$ cat config.mk
export PLATFORM = asap7
export DESIGN_NAME = imem_dmem_arbiter
export DESIGN_NICKNAME = d
export VERILOG_FILES = /design/src/rtl/imem_dmem_arbiter_pkg.sv /design/src/rtl/imem_dmem_arbiter_arb_grant.sv /design/src/rtl/imem_dmem_arbiter.sv
export SDC_FILE = /design/constraint.sdc
export NUM_CORES = 1
export LEC_CHECK = 0
export ABC_AREA = 1
export BUFFER_PORTS_ARGS = -buffer_cell BUFx2_ASAP7_75t_R
export CELL_PAD_IN_SITES_DETAIL_PLACEMENT = 1
export CELL_PAD_IN_SITES_GLOBAL_PLACEMENT = 2
export CORE_UTILIZATION = 30
export CORNER = TC
export CTS_CLUSTER_SIZE = 12
export DETAILED_ROUTE_END_ITERATION = 7
export GPL_ROUTABILITY_DRIVEN = 0
export PLACE_DENSITY_LB_ADDON = 0.1
export SLEW_MARGIN = 10
export SYNTH_ARGS = -nofsm -noshare
export SYNTH_HDL_FRONTEND = slang
export SYNTH_SLANG_ARGS = --single-unit
$ cat constraint.sdc
# times in ps, capacitances in fF
create_clock -name clk -period 273 [get_ports clk]
set_clock_uncertainty 15 [all_clocks]
set_input_delay 13.65 -clock clk [delete_from_list [all_inputs] [get_ports clk]]
set_output_delay 13.65 -clock clk [all_outputs]
set_load 2 [all_outputs]
$ cat src/rtl/imem_dmem_arbiter_pkg.sv
// -----------------------------------------------------------------------------
// imem_dmem_arbiter_pkg
//   Shared definitions for the unified-memory arbiter: FSM state encoding,
//   streak counter width/saturation value, default starvation bound and a
//   saturating increment helper.
// -----------------------------------------------------------------------------
package imem_dmem_arbiter_pkg;

  // Arbiter FSM states. Encoding is fixed so waveforms match the core docs.
  typedef enum logic [1:0] {
    IDLE   = 2'd0,
    I_BUSY = 2'd1,
    D_BUSY = 2'd2,
    RESP   = 2'd3
  } arb_state_t;

  // Consecutive-D-grant counter: 4 bits covers the legal MAX_D_STREAK 1..15.
  localparam int              STREAK_W             = 4;
  localparam logic [STREAK_W-1:0] STREAK_SAT       = '1;
  localparam int              DEFAULT_MAX_D_STREAK = 4;

  // Saturating increment for the streak counter.
  function automatic logic [STREAK_W-1:0] streak_inc(input logic [STREAK_W-1:0] s);
    return (s == STREAK_SAT) ? s : s + 1'b1;
  endfunction

endpackage

$ cat src/rtl/imem_dmem_arbiter_arb_grant.sv
// -----------------------------------------------------------------------------
// arb_grant
//   Combinational grant selection for the I/D arbiter. Data wins unless an
//   instruction fetch is waiting and data has already taken MAX_D_STREAK
//   consecutive grants.
//
// Ports
//   i_req   in   instruction fetch request
//   d_req   in   data request
//   streak  in   consecutive D grants taken while an I request was pending
//   gnt_i   out  grant to the I port (one-hot with gnt_d, or both zero)
//   gnt_d   out  grant to the D port
// -----------------------------------------------------------------------------
module arb_grant
  import imem_dmem_arbiter_pkg::*;
#(
  parameter int MAX_D_STREAK = DEFAULT_MAX_D_STREAK
) (
  input  logic                i_req,
  input  logic                d_req,
  input  logic [STREAK_W-1:0] streak,
  output logic                gnt_i,
  output logic                gnt_d
);

  localparam logic [STREAK_W-1:0] MAX_STREAK = STREAK_W'(MAX_D_STREAK);

  always_comb begin
    gnt_d = d_req & (~i_req | (streak < MAX_STREAK));
    gnt_i = i_req & ~gnt_d;
  end

endmodule

$ cat src/rtl/imem_dmem_arbiter.sv
// -----------------------------------------------------------------------------
// imem_dmem_arbiter
//   Shares one single-port unified memory between instruction fetch (I port)
//   and the load/store unit (D port). Data has priority; a streak counter
//   bounds instruction starvation. Each access runs IDLE -> *_BUSY -> RESP,
//   so a zero-wait memory gives one access every 3 cycles.
//
// Ports
//   clk, reset                 clock; synchronous active-low reset
//   i_req/i_addr               fetch request and address (held until i_ready)
//   i_rdata/i_ready/i_busy     fetched word, 1-cycle done pulse, stall
//   d_req/d_we/d_addr/
//   d_wdata/d_be               load/store request (held until d_ready)
//   d_rdata/d_ready/d_busy     load data (0 for stores), done pulse, stall
//   mem_req/mem_we/mem_addr/
//   mem_wdata/mem_be           memory request, held until mem_ack
//   mem_rdata/mem_ack          memory read data and 1-cycle completion
// -----------------------------------------------------------------------------
module imem_dmem_arbiter
  import imem_dmem_arbiter_pkg::*;
#(
  parameter int AW           = 32,
  parameter int DW           = 32,
  parameter int MAX_D_STREAK = DEFAULT_MAX_D_STREAK
) (
  input  logic            clk,
  input  logic            reset,
  // instruction port
  input  logic            i_req,
  input  logic [AW-1:0]   i_addr,
  output logic [DW-1:0]   i_rdata,
  output logic            i_ready,
  output logic            i_busy,
  // data port
  input  logic            d_req,
  input  logic            d_we,
  input  logic [AW-1:0]   d_addr,
  input  logic [DW-1:0]   d_wdata,
  input  logic [DW/8-1:0] d_be,
  output logic [DW-1:0]   d_rdata,
  output logic            d_ready,
  output logic            d_busy,
  // memory port
  output logic            mem_req,
  output logic            mem_we,
  output logic [AW-1:0]   mem_addr,
  output logic [DW-1:0]   mem_wdata,
  output logic [DW/8-1:0] mem_be,
  input  logic [DW-1:0]   mem_rdata,
  input  logic            mem_ack
);

  localparam int BW = DW / 8;

  arb_state_t          state, state_n;
  logic [STREAK_W-1:0] streak, streak_n;

  logic            mem_req_n, mem_we_n;
  logic [AW-1:0]   mem_addr_n;
  logic [DW-1:0]   mem_wdata_n;
  logic [BW-1:0]   mem_be_n;
  logic            i_ready_n, d_ready_n;
  logic [DW-1:0]   i_rdata_n, d_rdata_n;

  logic gnt_i, gnt_d;

  arb_grant #(
    .MAX_D_STREAK (MAX_D_STREAK)
  ) u_grant (
    .i_req  (i_req),
    .d_req  (d_req),
    .streak (streak),
    .gnt_i  (gnt_i),
    .gnt_d  (gnt_d)
  );

  // Stall signals are the only combinational outputs.
  assign i_busy = i_req & ~i_ready;
  assign d_busy = d_req & ~d_ready;

  // Next-state and next-output logic.
  always_comb begin
    // NOTE: every signal gets a default before the case so no path leaves it
    // unassigned; an unassigned path in always_comb would infer a latch.
    state_n     = state;
    streak_n    = streak;
    mem_req_n   = mem_req;
    mem_we_n    = mem_we;
    mem_addr_n  = mem_addr;
    mem_wdata_n = mem_wdata;
    mem_be_n    = mem_be;
    i_rdata_n   = i_rdata;
    d_rdata_n   = d_rdata;
    i_ready_n   = 1'b0;
    d_ready_n   = 1'b0;

    unique case (state)
      IDLE: begin
        if (gnt_d) begin
          mem_req_n   = 1'b1;
          mem_we_n    = d_we;
          mem_addr_n  = d_addr;
          mem_wdata_n = d_wdata;
          mem_be_n    = d_be;
          // Only D grants taken while a fetch waits count towards starvation.
          streak_n    = i_req ? streak_inc(streak) : '0;
          state_n     = D_BUSY;
        end else if (gnt_i) begin
          mem_req_n   = 1'b1;
          mem_we_n    = 1'b0;
          mem_addr_n  = i_addr;
          mem_wdata_n = '0;
          mem_be_n    = '1;
          streak_n    = '0;
          state_n     = I_BUSY;
        end
      end

      I_BUSY: begin
        if (mem_ack) begin
          mem_req_n = 1'b0;
          i_rdata_n = mem_rdata;
          i_ready_n = 1'b1;
          state_n   = RESP;
        end
      end

      D_BUSY: begin
        if (mem_ack) begin
          mem_req_n = 1'b0;
          d_rdata_n = mem_we ? '0 : mem_rdata;
          d_ready_n = 1'b1;
          state_n   = RESP;
        end
      end

      // The ready pulse is already on the registered outputs in this state;
      // the requester drops or replaces its request before we return to IDLE.
      RESP: state_n = IDLE;

      default: state_n = IDLE;
    endcase
  end

  // State and registered outputs.
  always_ff @(posedge clk) begin
    if (!reset) begin
      // NOTE: the read-data holding registers are reset along with control
      // because they are ports whose reset value is defined as 0.
      state     <= IDLE;
      streak    <= '0;
      mem_req   <= 1'b0;
      mem_we    <= 1'b0;
      mem_addr  <= '0;
      mem_wdata <= '0;
      mem_be    <= '0;
      i_rdata   <= '0;
      d_rdata   <= '0;
      i_ready   <= 1'b0;
      d_ready   <= 1'b0;
    end else begin
      // NOTE: non-blocking assignments so every register samples the values
      // from before this edge, independent of statement order.
      state     <= state_n;
      streak    <= streak_n;
      mem_req   <= mem_req_n;
      mem_we    <= mem_we_n;
      mem_addr  <= mem_addr_n;
      mem_wdata <= mem_wdata_n;
      mem_be    <= mem_be_n;
      i_rdata   <= i_rdata_n;
      d_rdata   <= d_rdata_n;
      i_ready   <= i_ready_n;
      d_ready   <= d_ready_n;
    end
  end

endmodule

# Word-level counts from Yosys, hierarchy flattened

Index checks and enable logic that the tools add are counted.

Register bits: 142
Input port bits: 138
Word-level logic and storage cells: 63

Reduce and logical (&&, ||, !) cells: 12
Add/sub/neg operators: 1
Multiplexer cells: 22
$lt $le $gt $ge: 1
Equality and inequality tests: 7
Bitwise operators: 9

Operators by type and width:

| kind                                                                          | count |
|---|---|
| 32-bit 2-to-1 mux                                                             | 5 |
| 4-bit 2-to-1 mux                                                              | 6 |
| 2-bit AND reduction                                                           | 6 |
| 1-bit 2-to-1 mux                                                              | 6 |
| 2-bit 2-to-1 mux                                                              | 3 |
| 3-bit != test (second input constant)                                         | 2 |
| 2-bit one-hot mux with 3 select lines                                         | 1 |
| 3-bit AND reduction                                                           | 2 |
| 4-bit by 1-bit adder with 4-bit output (second input constant)                | 1 |
| 1-bit bitwise AND                                                             | 4 |
| 2-bit equality test (second input constant)                                   | 2 |
| 4-bit equality test (second input constant)                                   | 1 |
| 4-bit by 3-bit less-than comparator with 1-bit output (second input constant) | 1 |
| 1-bit inverter                                                                | 4 |
| 2-bit nonzero test                                                            | 2 |
| 2-bit by 1-bit equality test with 1-bit output (second input constant)        | 1 |
| 2-bit zero test                                                               | 1 |
| 2-bit by 1-bit != test with 1-bit output (second input constant)              | 1 |
| 1-bit one-hot mux with 2 select lines                                         | 1 |
| 2-bit OR reduction                                                            | 1 |
| 1-bit OR                                                                      | 1 |

# Logic depth before layout (Yosys ltp)

Gate-level depths: netlist (run 1).

Word-level depth: 8
Mapped depth: 6

# By module

From an unflattened synthesis (run 1), not the netlist that was laid out.

Cell total of the unflattened synthesis: 730
Area total of the unflattened synthesis: 94.668 µm²

Modules (own cells, without submodules):

| module            | instances | cells an instance | area an instance (µm²) | seq. area each (µm²) |
|---|---|---|---|---|
| imem_dmem_arbiter | 1         | 722               | 94.041                 | 41.407 |
| arb_grant         | 1         | 8                 | 0.627                  | 0.000 |

# Worst setup path after synthesis (run 1)

OpenSTA, ideal clock, no wires.

Path kind: flip-flop to flip-flop
Start: register state[1]
End: register mem_be[0]
Stages on the path, launching flop included: 6
Setup slack: 33.3 ps
Arrival time: 206.7 ps
Data required time: 240.0 ps
Library setup time: 18.0 ps
Cell sequence: DFFHQNx1 -> NAND2x2 -> INVx1 -> BUFx2 -> NAND2x1 -> OA21x2

Cells in the longest elaborated chain, start to end: 2

Ends and longest elaborated chain:

| what                                 | line                     | text |
|---|---|---|
| from (decl)                          | imem_dmem_arbiter.sv:55  | `arb_state_t state, state_n;` |
| from (signal assigned)               | imem_dmem_arbiter.sv:164 | `state <= state_n;` |
| 2-bit zero test                      | imem_dmem_arbiter.sv:97  | `unique case (state)` |
| 2-bit AND reduction (no source line) | --                       |  |
| to (signal assigned)                 | imem_dmem_arbiter.sv:170 | `mem_be <= mem_be_n;` |
| to (decl)                            | imem_dmem_arbiter.sv:48  | `output logic [DW/8-1:0] mem_be,` |

Every way passes these cells.
A chain may end at the register's enable or synchronous reset.

# Worst setup path in the final report (run 1)

Start: register state[1]
End: register d_rdata[27]

Cells in the longest elaborated chain, start to end: 2

Ends and longest elaborated chain:

| what                                 | line                     | text |
|---|---|---|
| 2-bit equality test                  | imem_dmem_arbiter.sv:97  |  |
| 2-bit AND reduction (no source line) | --                       |  |
| to (signal assigned)                 | imem_dmem_arbiter.sv:172 | `d_rdata <= d_rdata_n;` |
| to (decl)                            | imem_dmem_arbiter.sv:40  | `output logic [DW-1:0] d_rdata,` |

Every way passes these cells.

==> results.sh, run 1 <==
export IMPL_drt_pass1_iterations=4
export IMPL_crit_fanout=32
export IMPL_cp_start_kind="register"
export IMPL_yosysUniqueCellTypes=21
export IMPL_areaGrowthSynthToFinish_pct=72.3
export IMPL_cp_cell_sequence="INVx2, NAND2x1, OAI21x1, BUFx10, OAI22x1, BUFx2"
export IMPL_violations="negative hold slack"
export IMPL_num_rows=64
export IMPL_final_common_cell="BUFx2"
export IMPL_synth_flop_cell="DFFHQNx1"
export IMPL_clk_pin_slew_ps=19
export IMPL_slew_viol_final=0
export IMPL_wl_per_cell_um=1.80
export IMPL_synth_xor_area_frac=0.00519
export IMPL_hold_viol=30
export IMPL_p_leak_nw=149
export IMPL_synth_comb_area_leader="compound AO/OA/AOI/OAI gates"
export IMPL_hold_start="i_addr[8]"
export IMPL_drcViolationCount=0
export IMPL_ctsHtreeMaxLevel=4
export IMPL_max_freq_mhz=3730
export IMPL_grt_pass1_wl_mm=4.17
export IMPL_syn_num_nets=877
export IMPL_gr_total_overflow=0
export IMPL_wl_mm=2.98
export IMPL_p_per_area_nw_per_um2=18200
export IMPL_required_ps=328
export IMPL_fin_ws_ps=4.87
export IMPL_hp_class="input pin to register"
export IMPL_final_cell_mix="BUFx2, INVx1, DFFHQNx1, OA21x2, NAND2x1"
export IMPL_num_io_pins=276
export IMPL_synth_seq_cells=141
export IMPL_dieArea_sq_um=383
export IMPL_whs_ps=-30.2
export IMPL_via_count=9354
export IMPL_syn_area_per_cell_sq_um=0.126
export IMPL_cp_end_kind="register"
export IMPL_hpwl_mm=1.85
export IMPL_cts_tree="done"
export IMPL_n_antenna_cell=0
export IMPL_cpMaxStageDelayCell="DFFHQNx2"
export IMPL_drv_cap=0
export IMPL_port_buffers=275
export IMPL_initial_utilization=0.306
export IMPL_track_usage=0.0846
export IMPL_status="finished with violations"
export IMPL_synth_simple_area_share=0.147
export IMPL_slowest_delay_ps=73
export IMPL_core_sq_um=303
export IMPL_netlist_area_sq_um=92.8
export IMPL_cp_num_buf_inv=3
export IMPL_drt_iter0_drc=105
export IMPL_async_flop_share=0
export IMPL_grt_pass1_vias=8398
export IMPL_arrival_ps=323
export IMPL_clk_latency_ps=84
export IMPL_clock_root_buffer="BUFx4"
export IMPL_ir_worst_vdd_mv=5.28
export IMPL_die_x_um=19.6
export IMPL_clockBufferDepth=2
export IMPL_drtAntennaViolNets=0
export IMPL_worst_pin_slew_ps=94.7
export IMPL_yosysSeqAreaShare=0.443
export IMPL_pre_cts_ws_ps=14.1
export IMPL_worstSetupPathType="register to register"
export IMPL_finalCritPeriodShare=0.982
export IMPL_cts_buffers=17
export IMPL_synth_fa_ha_area_frac=0
export IMPL_nNetsFinal=1655
export IMPL_r2r_start="state[1]"
export IMPL_slew_limit_headroom=0.704
export IMPL_cts_sinks=141
export IMPL_fin_crit_ps=268
export IMPL_yosys_warnings=1
export IMPL_synthCells=739
export IMPL_synth_compound_area_share=0.290
export IMPL_post_drt_via_cell_ratio=5.64
export IMPL_grt_max_degree=74
export IMPL_n_fill_cell=2420
export IMPL_drive_gt1_frac=0.632
export IMPL_die_h_um=19.6
export IMPL_cp_startpoint="state[1]"
export IMPL_cp_top_family="buffers and inverters"
export IMPL_setup_violations=0
cell families after synthesis:
| logic type | count (synthesis) |
|---|---|
| compound gates | 244 |
| xor+xnor | 3 |
| buf+inv | 198 |
| flops | 141 |
| simple gates | 153 |
what timing repair did:
action                     CTS  global route
hold buffers               230           278
setup endpoints to repair    0            40
resized for setup            0             2
setup buffers                0             2
hold endpoints to repair   140           104
worst paths after layout:
kind / slack (ps) / to / cells after the start
worst min-delay path: -30 / mem_addr[8] / 5
worst min register to register: 38 / d_rdata[31] / 1
worst max-delay path: 5 / d_rdata[27] / 6
worst max register to register: 5 / d_rdata[27] / 6
worst min-delay path, delay by kind of cell:
family	cells	cell delay, ps
compound gates	2	20
buf+inv	3	50
cell type report:
type / count / area (sq um) / share of cell area
repair buffers: 809 / 60.5 / 0.379
clock inverters: 14 / 3.28 / 0.0205
clock buffers: 18 / 3.57 / 0.0224
flip-flops and latches: 141 / 41.1 / 0.258
inverters: 148 / 6.58 / 0.0412
well taps: 128 / 3.73 / 0.0234
multi-input cells: 400 / 41.0 / 0.256
state kept, by name, summed over array words and instances (netlist names):
register	count
d_rdata	32
d_ready	1
i_rdata	32
i_ready	1
mem_addr	32
mem_be	4
mem_req	1
mem_wdata	32
mem_we	1
state	2
streak	3
metal layers:
| metal | up-vias | part of all wire | wire length, um | GRT usage |
|---|---|---|---|---|
| M6 | 0 | 0 | 0 | 0 |
| M2 | 4887 | 0.40 | 1200 | 0.186 |
| M4 | 155 | 0.080 | 239 | 0.0405 |
| M3 | 415 | 0.47 | 1390 | 0.156 |
| M7 | - | 0 | 0 | 0 |
| M1 | 3897 | - | - | - |
| M5 | 0 | 0.052 | 156 | 0.0331 |
power by group:
part	leakage [nW]	total, mW	internal, mW	switching [mW]
Combinational	110	1.31	0.643	0.670
Sequential	31.6	0.970	0.888	0.0814
Clock	7.52	0.621	0.310	0.312
Total	149	2.90	1.84	1.06
cell usage after synthesis, types with 2 or more instances:
master    count  area [sq um]
OAI22x1      32          4.67
BUFx6f        3         0.437
AOI21x1      68          7.93
XNOR2x2       2         0.321
NOR2x1       39          3.41
INVx2         4         0.233
AO21x1       33          2.89
OA21x2      108          11.0
INVx1       143          6.25
NAND2x1      71          6.21
BUFx3        18          1.57
NOR2x2        2         0.292
OAI21x1       3         0.350
DFFHQNx1    141          41.1
NAND2x2       2         0.292
BUFx2        29          2.11
OR3x1         2         0.175
AND2x2        4         0.350
AND3x1       33          2.89
stage by stage:
stage	TNS [ps]	cell area [sq um]	std cells	power, mW	utilization
6_report	0	160	1658	2.90	0.527
5_1_grt	-1.16	160	1658	3.01	0.527
4_1_cts	0	139	1378	2.81	0.459
3_5_place_dp	0	116	1116	2.10	0.381
3_3_place_gp	0	116	1116	2.10	0.381
2_1_floorplan	0	92.8	739	1.79	-
Note: power is estimated with default switching activity, not from simulation.
==> inputs of run 2 (changes only) <==
--- a/config.mk
+++ b/config.mk
@@ -6,13 +6,13 @@
 export NUM_CORES = 1
 export LEC_CHECK = 0
 export ABC_AREA = 1
-export BUFFER_PORTS_ARGS = -buffer_cell BUFx2_ASAP7_75t_R
 export CELL_PAD_IN_SITES_DETAIL_PLACEMENT = 1
 export CELL_PAD_IN_SITES_GLOBAL_PLACEMENT = 2
-export CORE_UTILIZATION = 30
+export CORE_UTILIZATION = 38
 export CORNER = TC
 export CTS_CLUSTER_SIZE = 12
 export DETAILED_ROUTE_END_ITERATION = 7
+export DONT_BUFFER_PORTS = 1
 export GPL_ROUTABILITY_DRIVEN = 0
 export PLACE_DENSITY_LB_ADDON = 0.1
 export SLEW_MARGIN = 10
==> run 2 against run 1 <==
Net effect:
- the run still ends with negative hold slack unresolved
- highest routed layer unchanged
- worst setup slack improved by 6.8 ps
- clock-buffer cell count rose by 2
- wire length fell by 7.3%
- global-route usage rose by 0.94 points
- sequential share of layout area rose by 5.9 points
- register-to-register slack improved by 7 ps
- clock power rose by 6.3%
- critical path depth did not move
- first-iteration DRC count fell by 19%
- combinational power fell by 18%
==> results.sh, run 2 (synthesized netlist as in run 1, its figures left out) <==
export IMPL_status="finished with violations"
export IMPL_violations="negative hold slack"
export IMPL_areaGrowthSynthToFinish_pct=40.3
export IMPL_via_count=7889
export IMPL_ir_worst_vdd_mv=6.20
export IMPL_track_usage=0.0940
export IMPL_wl_per_cell_um=2.22
export IMPL_cp_end_kind="register"
export IMPL_drcViolationCount=0
export IMPL_clk_pin_slew_ps=19
export IMPL_final_common_cell="BUFx2"
export IMPL_instances_no_fill=1246
export IMPL_clk_latency_ps=83
export IMPL_rrSetupSlack_ps=12
export IMPL_gr_total_overflow=0
export IMPL_drive_gt1_frac=0.502
export IMPL_cts_sinks=141
export IMPL_fin_crit_ps=261
export IMPL_wl_mm=2.76
export IMPL_wl_m3_mm=1.35
export IMPL_p_per_area_nw_per_um2=20800
export IMPL_finalCritPeriodShare=0.957
export IMPL_whs_ps=-63.0
export IMPL_core_sq_um=239
export IMPL_hold_viol=69
export IMPL_m2Wirelength_um=988
export IMPL_grt_setup_unrepaired="false"
export IMPL_n_fill_cell=1785
export IMPL_slew_viol_final=0
export IMPL_die_h_um=17.6
export IMPL_whs_endpoint="mem_addr[8]"
export IMPL_drt_iter0_drc=85
export IMPL_drv_cap=0
export IMPL_hpwl_mm=1.69
export IMPL_p_leak_nw=114
export IMPL_arrival_ps=317
export IMPL_grt_max_degree=75
export IMPL_m4WireLength_um=304
export IMPL_whs_path_depth=3
export IMPL_fin_ws_ps=11.7
export IMPL_dp_cells=831
export IMPL_worst_pin_slew_ps=113
export IMPL_num_rows=57
export IMPL_drtAntennaViolNets=0
export IMPL_ctsHtreeMaxLevel=4
export IMPL_num_io_pins=276
export IMPL_crit_fanout=23
export IMPL_pre_cts_ws_ps=21.2
export IMPL_worstSetupPathType="register to register"
export IMPL_die_x_um=17.6
export IMPL_design_area_sq_um=130
export IMPL_finalSetupTns_ps=0
export IMPL_grt_pass1_wl_mm=3.69
export IMPL_dpl_cell_area_sq_um=95.2
export IMPL_initial_utilization=0.388
export IMPL_slew_limit_headroom=0.646
export IMPL_port_buffers=0
export IMPL_drt_pass1_iterations=2
export IMPL_dieArea_sq_um=311
export IMPL_clock_root_buffer="BUFx4"
export IMPL_hp_class="input pin to register"
export IMPL_nNetsFinal=1257
export IMPL_cts_buffers=17
export IMPL_clockBufferDepth=2
export IMPL_cts_tree="done"
export IMPL_setup_violations=0
export IMPL_r2r_end="mem_wdata[21]"
export IMPL_hold_start="i_addr[8]"
export IMPL_ff2ff_path_depth=6
export IMPL_post_drt_via_cell_ratio=6.33
export IMPL_n_antenna_cell=0
export IMPL_r2r_start="state[0]"
export IMPL_cp_start_kind="register"
export IMPL_max_freq_mhz=3830
export IMPL_required_ps=329
export IMPL_final_cell_mix="BUFx2, INVx1, DFFHQNx1, OA21x2, NAND2x1"
export IMPL_grt_pass1_vias=7311
## run 2: cell types whose count changed in the layout (fill, tap and decap cells not counted), sizes merged
cell     previous run  this run
BUF               827       431
CKINVDC             8         6
## run 2: repair_timing
item,4_1_cts,5_1_grt
setup buffers,0,0
hold buffers,174,209
hold endpoints to repair,141,141
## run 2: final cells by class
cell class              instances  area [sq um]  area share
clock buffers                  20          4.36      0.0335
clock inverters                12          2.60      0.0199
inverters                     148          6.56      0.0504
multi-input cells             400          41.0       0.315
flip-flops and latches        141          41.1       0.316
well taps                     114          3.32      0.0255
repair buffers                411          31.2       0.240
## run 2: worst max path at each step
stage	endpoint	depth (start not counted)	start
after floorplan	mem_be[0]	5	state[1]
after global placement	mem_wdata[21]	6	state[0]
after detailed placement	mem_wdata[21]	6	state[0]
after CTS	i_rdata[30]	7	state[1]
after global routing	mem_wdata[26]	6	state[0]
final	mem_wdata[21]	6	state[0]
## run 2: worst max-delay path, cell delays in order (launching register included)
cell	delay (ps)
DFFHQNx1	67
NAND2x2	23
NOR2x2	18
BUFx6f	28
BUFx6f	42
NOR2x1	15
OA21x2	22
## run 2: report_power, final
| group | leakage [nW] | internal [mW] | switching (mW) |
|---|---|---|---|
| clock | 8.29 | 0.365 | 0.294 |
| sequential | 31.5 | 0.888 | 0.0847 |
| combinational | 74.4 | 0.455 | 0.617 |
| total | 114 | 1.71 | 0.996 |
## run 2: metrics by stage
step	power [mW]	hold slack (ps)	utilization
after floorplan	1.79	3.88	-
after global placement	1.89	4.49	0.398
after detailed placement	1.90	4.91	0.398
after CTS	2.62	-84.5	0.480
after global routing	2.80	-69.4	0.544
final	2.71	-63.0	0.544
## run 2: layer usage
metal / global-route usage / part of all wire
M7: 0 / 0
M6: 0 / 0
M5: 0.0323 / 0.043
M4: 0.0533 / 0.11
M3: 0.182 / 0.49
M2: 0.195 / 0.36
==> inputs of run 3 (changes only) <==
--- a/config.mk
+++ b/config.mk
@@ -6,7 +6,7 @@
 export NUM_CORES = 1
 export LEC_CHECK = 0
 export ABC_AREA = 1
-export CELL_PAD_IN_SITES_DETAIL_PLACEMENT = 1
+export CELL_PAD_IN_SITES_DETAIL_PLACEMENT = 0
 export CELL_PAD_IN_SITES_GLOBAL_PLACEMENT = 2
 export CORE_UTILIZATION = 38
 export CORNER = TC
==> run 3 against run 2 <==
Net effect:
- the flow still finishes with violations (negative hold slack)
- combinational power about the same
- first-iteration DRC count increased by 35%
- clock-buffer cell count did not move
- final cell count shrank 0.24%
- critical path type unchanged
- register-to-register slack improved by 2 ps
- cell area is 0.68% lower
- flip-flop and latch count did not move
- worst hold slack worse by 0.99 ps
- sequential power about the same
- via count is 2.2% lower
- non-clock buffer count shrank 2
==> results.sh, run 3 (synthesized netlist as in run 1, its figures left out) <==
export IMPL_p_leak_nw=115
export IMPL_num_io_pins=276
export IMPL_via_count=7714
export IMPL_core_sq_um=239
export IMPL_finalCritPeriodShare=0.949
export IMPL_violations="negative hold slack"
export IMPL_wl_m3_mm=1.12
export IMPL_ff2ff_path_depth=7
export IMPL_whs_path_depth=3
export IMPL_cp_top_family="buffers and inverters"
export IMPL_post_cts_setup_buffer_count=0
export IMPL_cts_tree="done"
export IMPL_required_ps=329
export IMPL_drt_iter0_drc=115
export IMPL_max_freq_mhz=3860
export IMPL_n_fill_cell=1232
export IMPL_grt_setup_unrepaired="false"
export IMPL_cp_start_kind="register"
export IMPL_drtAntennaViolNets=0
export IMPL_worstSetupPathType="register to register"
export IMPL_cts_hold_buf=173
export IMPL_slew_viol_final=0
export IMPL_final_cell_mix="BUFx2, INVx1, DFFHQNx1, OA21x2, NAND2x1"
export IMPL_grt_max_degree=75
export IMPL_slew_limit_headroom=0.708
export IMPL_crit_fanout=15
export IMPL_arrival_ps=315
export IMPL_drive_gt1_frac=0.500
export IMPL_m2Wirelength_um=890
export IMPL_cp_end_kind="register"
export IMPL_cpMaxStageDelayCell="DFFHQNx1"
export IMPL_drcViolationCount=0
export IMPL_post_drt_via_cell_ratio=6.21
export IMPL_port_buffers=0
export IMPL_die_h_um=17.6
export IMPL_wl_per_cell_um=1.95
export IMPL_cp_cell_sequence="INVx1, AOI21x1, BUFx3, AND3x1, BUFx2, OA21x2, BUFx2"
export IMPL_num_rows=57
export IMPL_status="finished with violations"
export IMPL_ctsHtreeMaxLevel=4
export IMPL_grt_pass1_vias=6940
export IMPL_hold_viol=67
export IMPL_rrSetupSlack_ps=14
export IMPL_nNetsFinal=1255
export IMPL_whs_ps=-63.9
export IMPL_die_x_um=17.6
export IMPL_cts_sinks=141
export IMPL_dp_cells=831
export IMPL_r2r_start="streak[2]"
export IMPL_track_usage=0.0868
export IMPL_r2r_end="mem_wdata[2]"
export IMPL_worst_pin_slew_ps=93.3
export IMPL_areaGrowthSynthToFinish_pct=39.4
export IMPL_whs_endpoint="mem_addr[6]"
export IMPL_hpwl_mm=1.61
export IMPL_crit_path_frequent_cell="BUFx2"
export IMPL_slowest_delay_ps=55
export IMPL_wl_mm=2.43
export IMPL_hold_start="i_addr[6]"
export IMPL_m4WireLength_um=280
export IMPL_clk_latency_ps=83
export IMPL_gr_total_overflow=0
export IMPL_clk_pin_slew_ps=18
export IMPL_clockBufferDepth=2
export IMPL_cts_buffers=17
export IMPL_final_common_cell="BUFx2"
export IMPL_hp_class="input pin to register"
export IMPL_cp_num_buf_inv=4
export IMPL_finalPower_mw=2.68
export IMPL_fin_crit_ps=259
export IMPL_dieArea_sq_um=311
export IMPL_setup_violations=0
export IMPL_p_per_area_nw_per_um2=20700
export IMPL_grt_pass1_wl_mm=3.42
export IMPL_drv_cap=0
export IMPL_finalSetupTns_ps=0
export IMPL_initial_utilization=0.388
export IMPL_drt_pass1_iterations=4
export IMPL_ir_worst_vdd_mv=7.32
export IMPL_instances_no_fill=1243
export IMPL_n_antenna_cell=0
export IMPL_clock_root_buffer="BUFx4"
-- run 3: cell count changes in the layout (fill, tap and decap cells not counted), sizes merged --
cell,change
CKINVDC,-3
BUF,-2
INV,+2
-- run 3: area by class of cell --
type                    count  area (sq um)  area share
multi-input cells         400          41.0       0.317
repair buffers            409          31.1       0.240
clock buffers              20          4.45      0.0344
clock inverters            11          1.76      0.0136
well taps                 114          3.32      0.0257
flip-flops and latches    141          41.1       0.318
inverters                 148          6.56      0.0508
-- run 3: through the flow --
stage           util  setup slack, ps  area (sq um)  hold WS, ps
6_report       0.540             14.0           129        -63.9
5_1_grt        0.540             1.68           129        -68.6
4_1_cts        0.477             18.8           114        -82.9
3_5_place_dp   0.398             22.2          95.2         4.70
3_3_place_gp   0.398             25.0          95.2         4.49
2_1_floorplan      -             33.3          92.8         3.88
-- run 3: how the worst max path moves through the flow --
stage	start	endpoint	slack, ps	depth (start not counted)
floorplan	state[1]	mem_be[0]	33	5
global placement	state[0]	mem_wdata[21]	25	6
detailed placement	state[0]	mem_wdata[21]	22	6
CTS	state[0]	i_rdata[28]	19	7
global route	streak[2]	mem_wdata[2]	2	7
finish	streak[2]	mem_wdata[2]	14	7
-- run 3: report_power, final --
group          switching, mW  internal (mW)
clock                  0.279          0.369
combinational          0.603          0.454
sequential            0.0819          0.889
total                  0.964           1.71
-- run 3: metal layers --
metal	global-route usage	share of wire
M2	0.184	0.37
M3	0.160	0.46
M4	0.0497	0.12
M5	0.0351	0.058
M6	0	0
M7	0	0
-- run 3: tightest hold or removal path: stages --
cell and delay, ps:
BUFx2 16, AOI21x1 11, AOI21x1 9
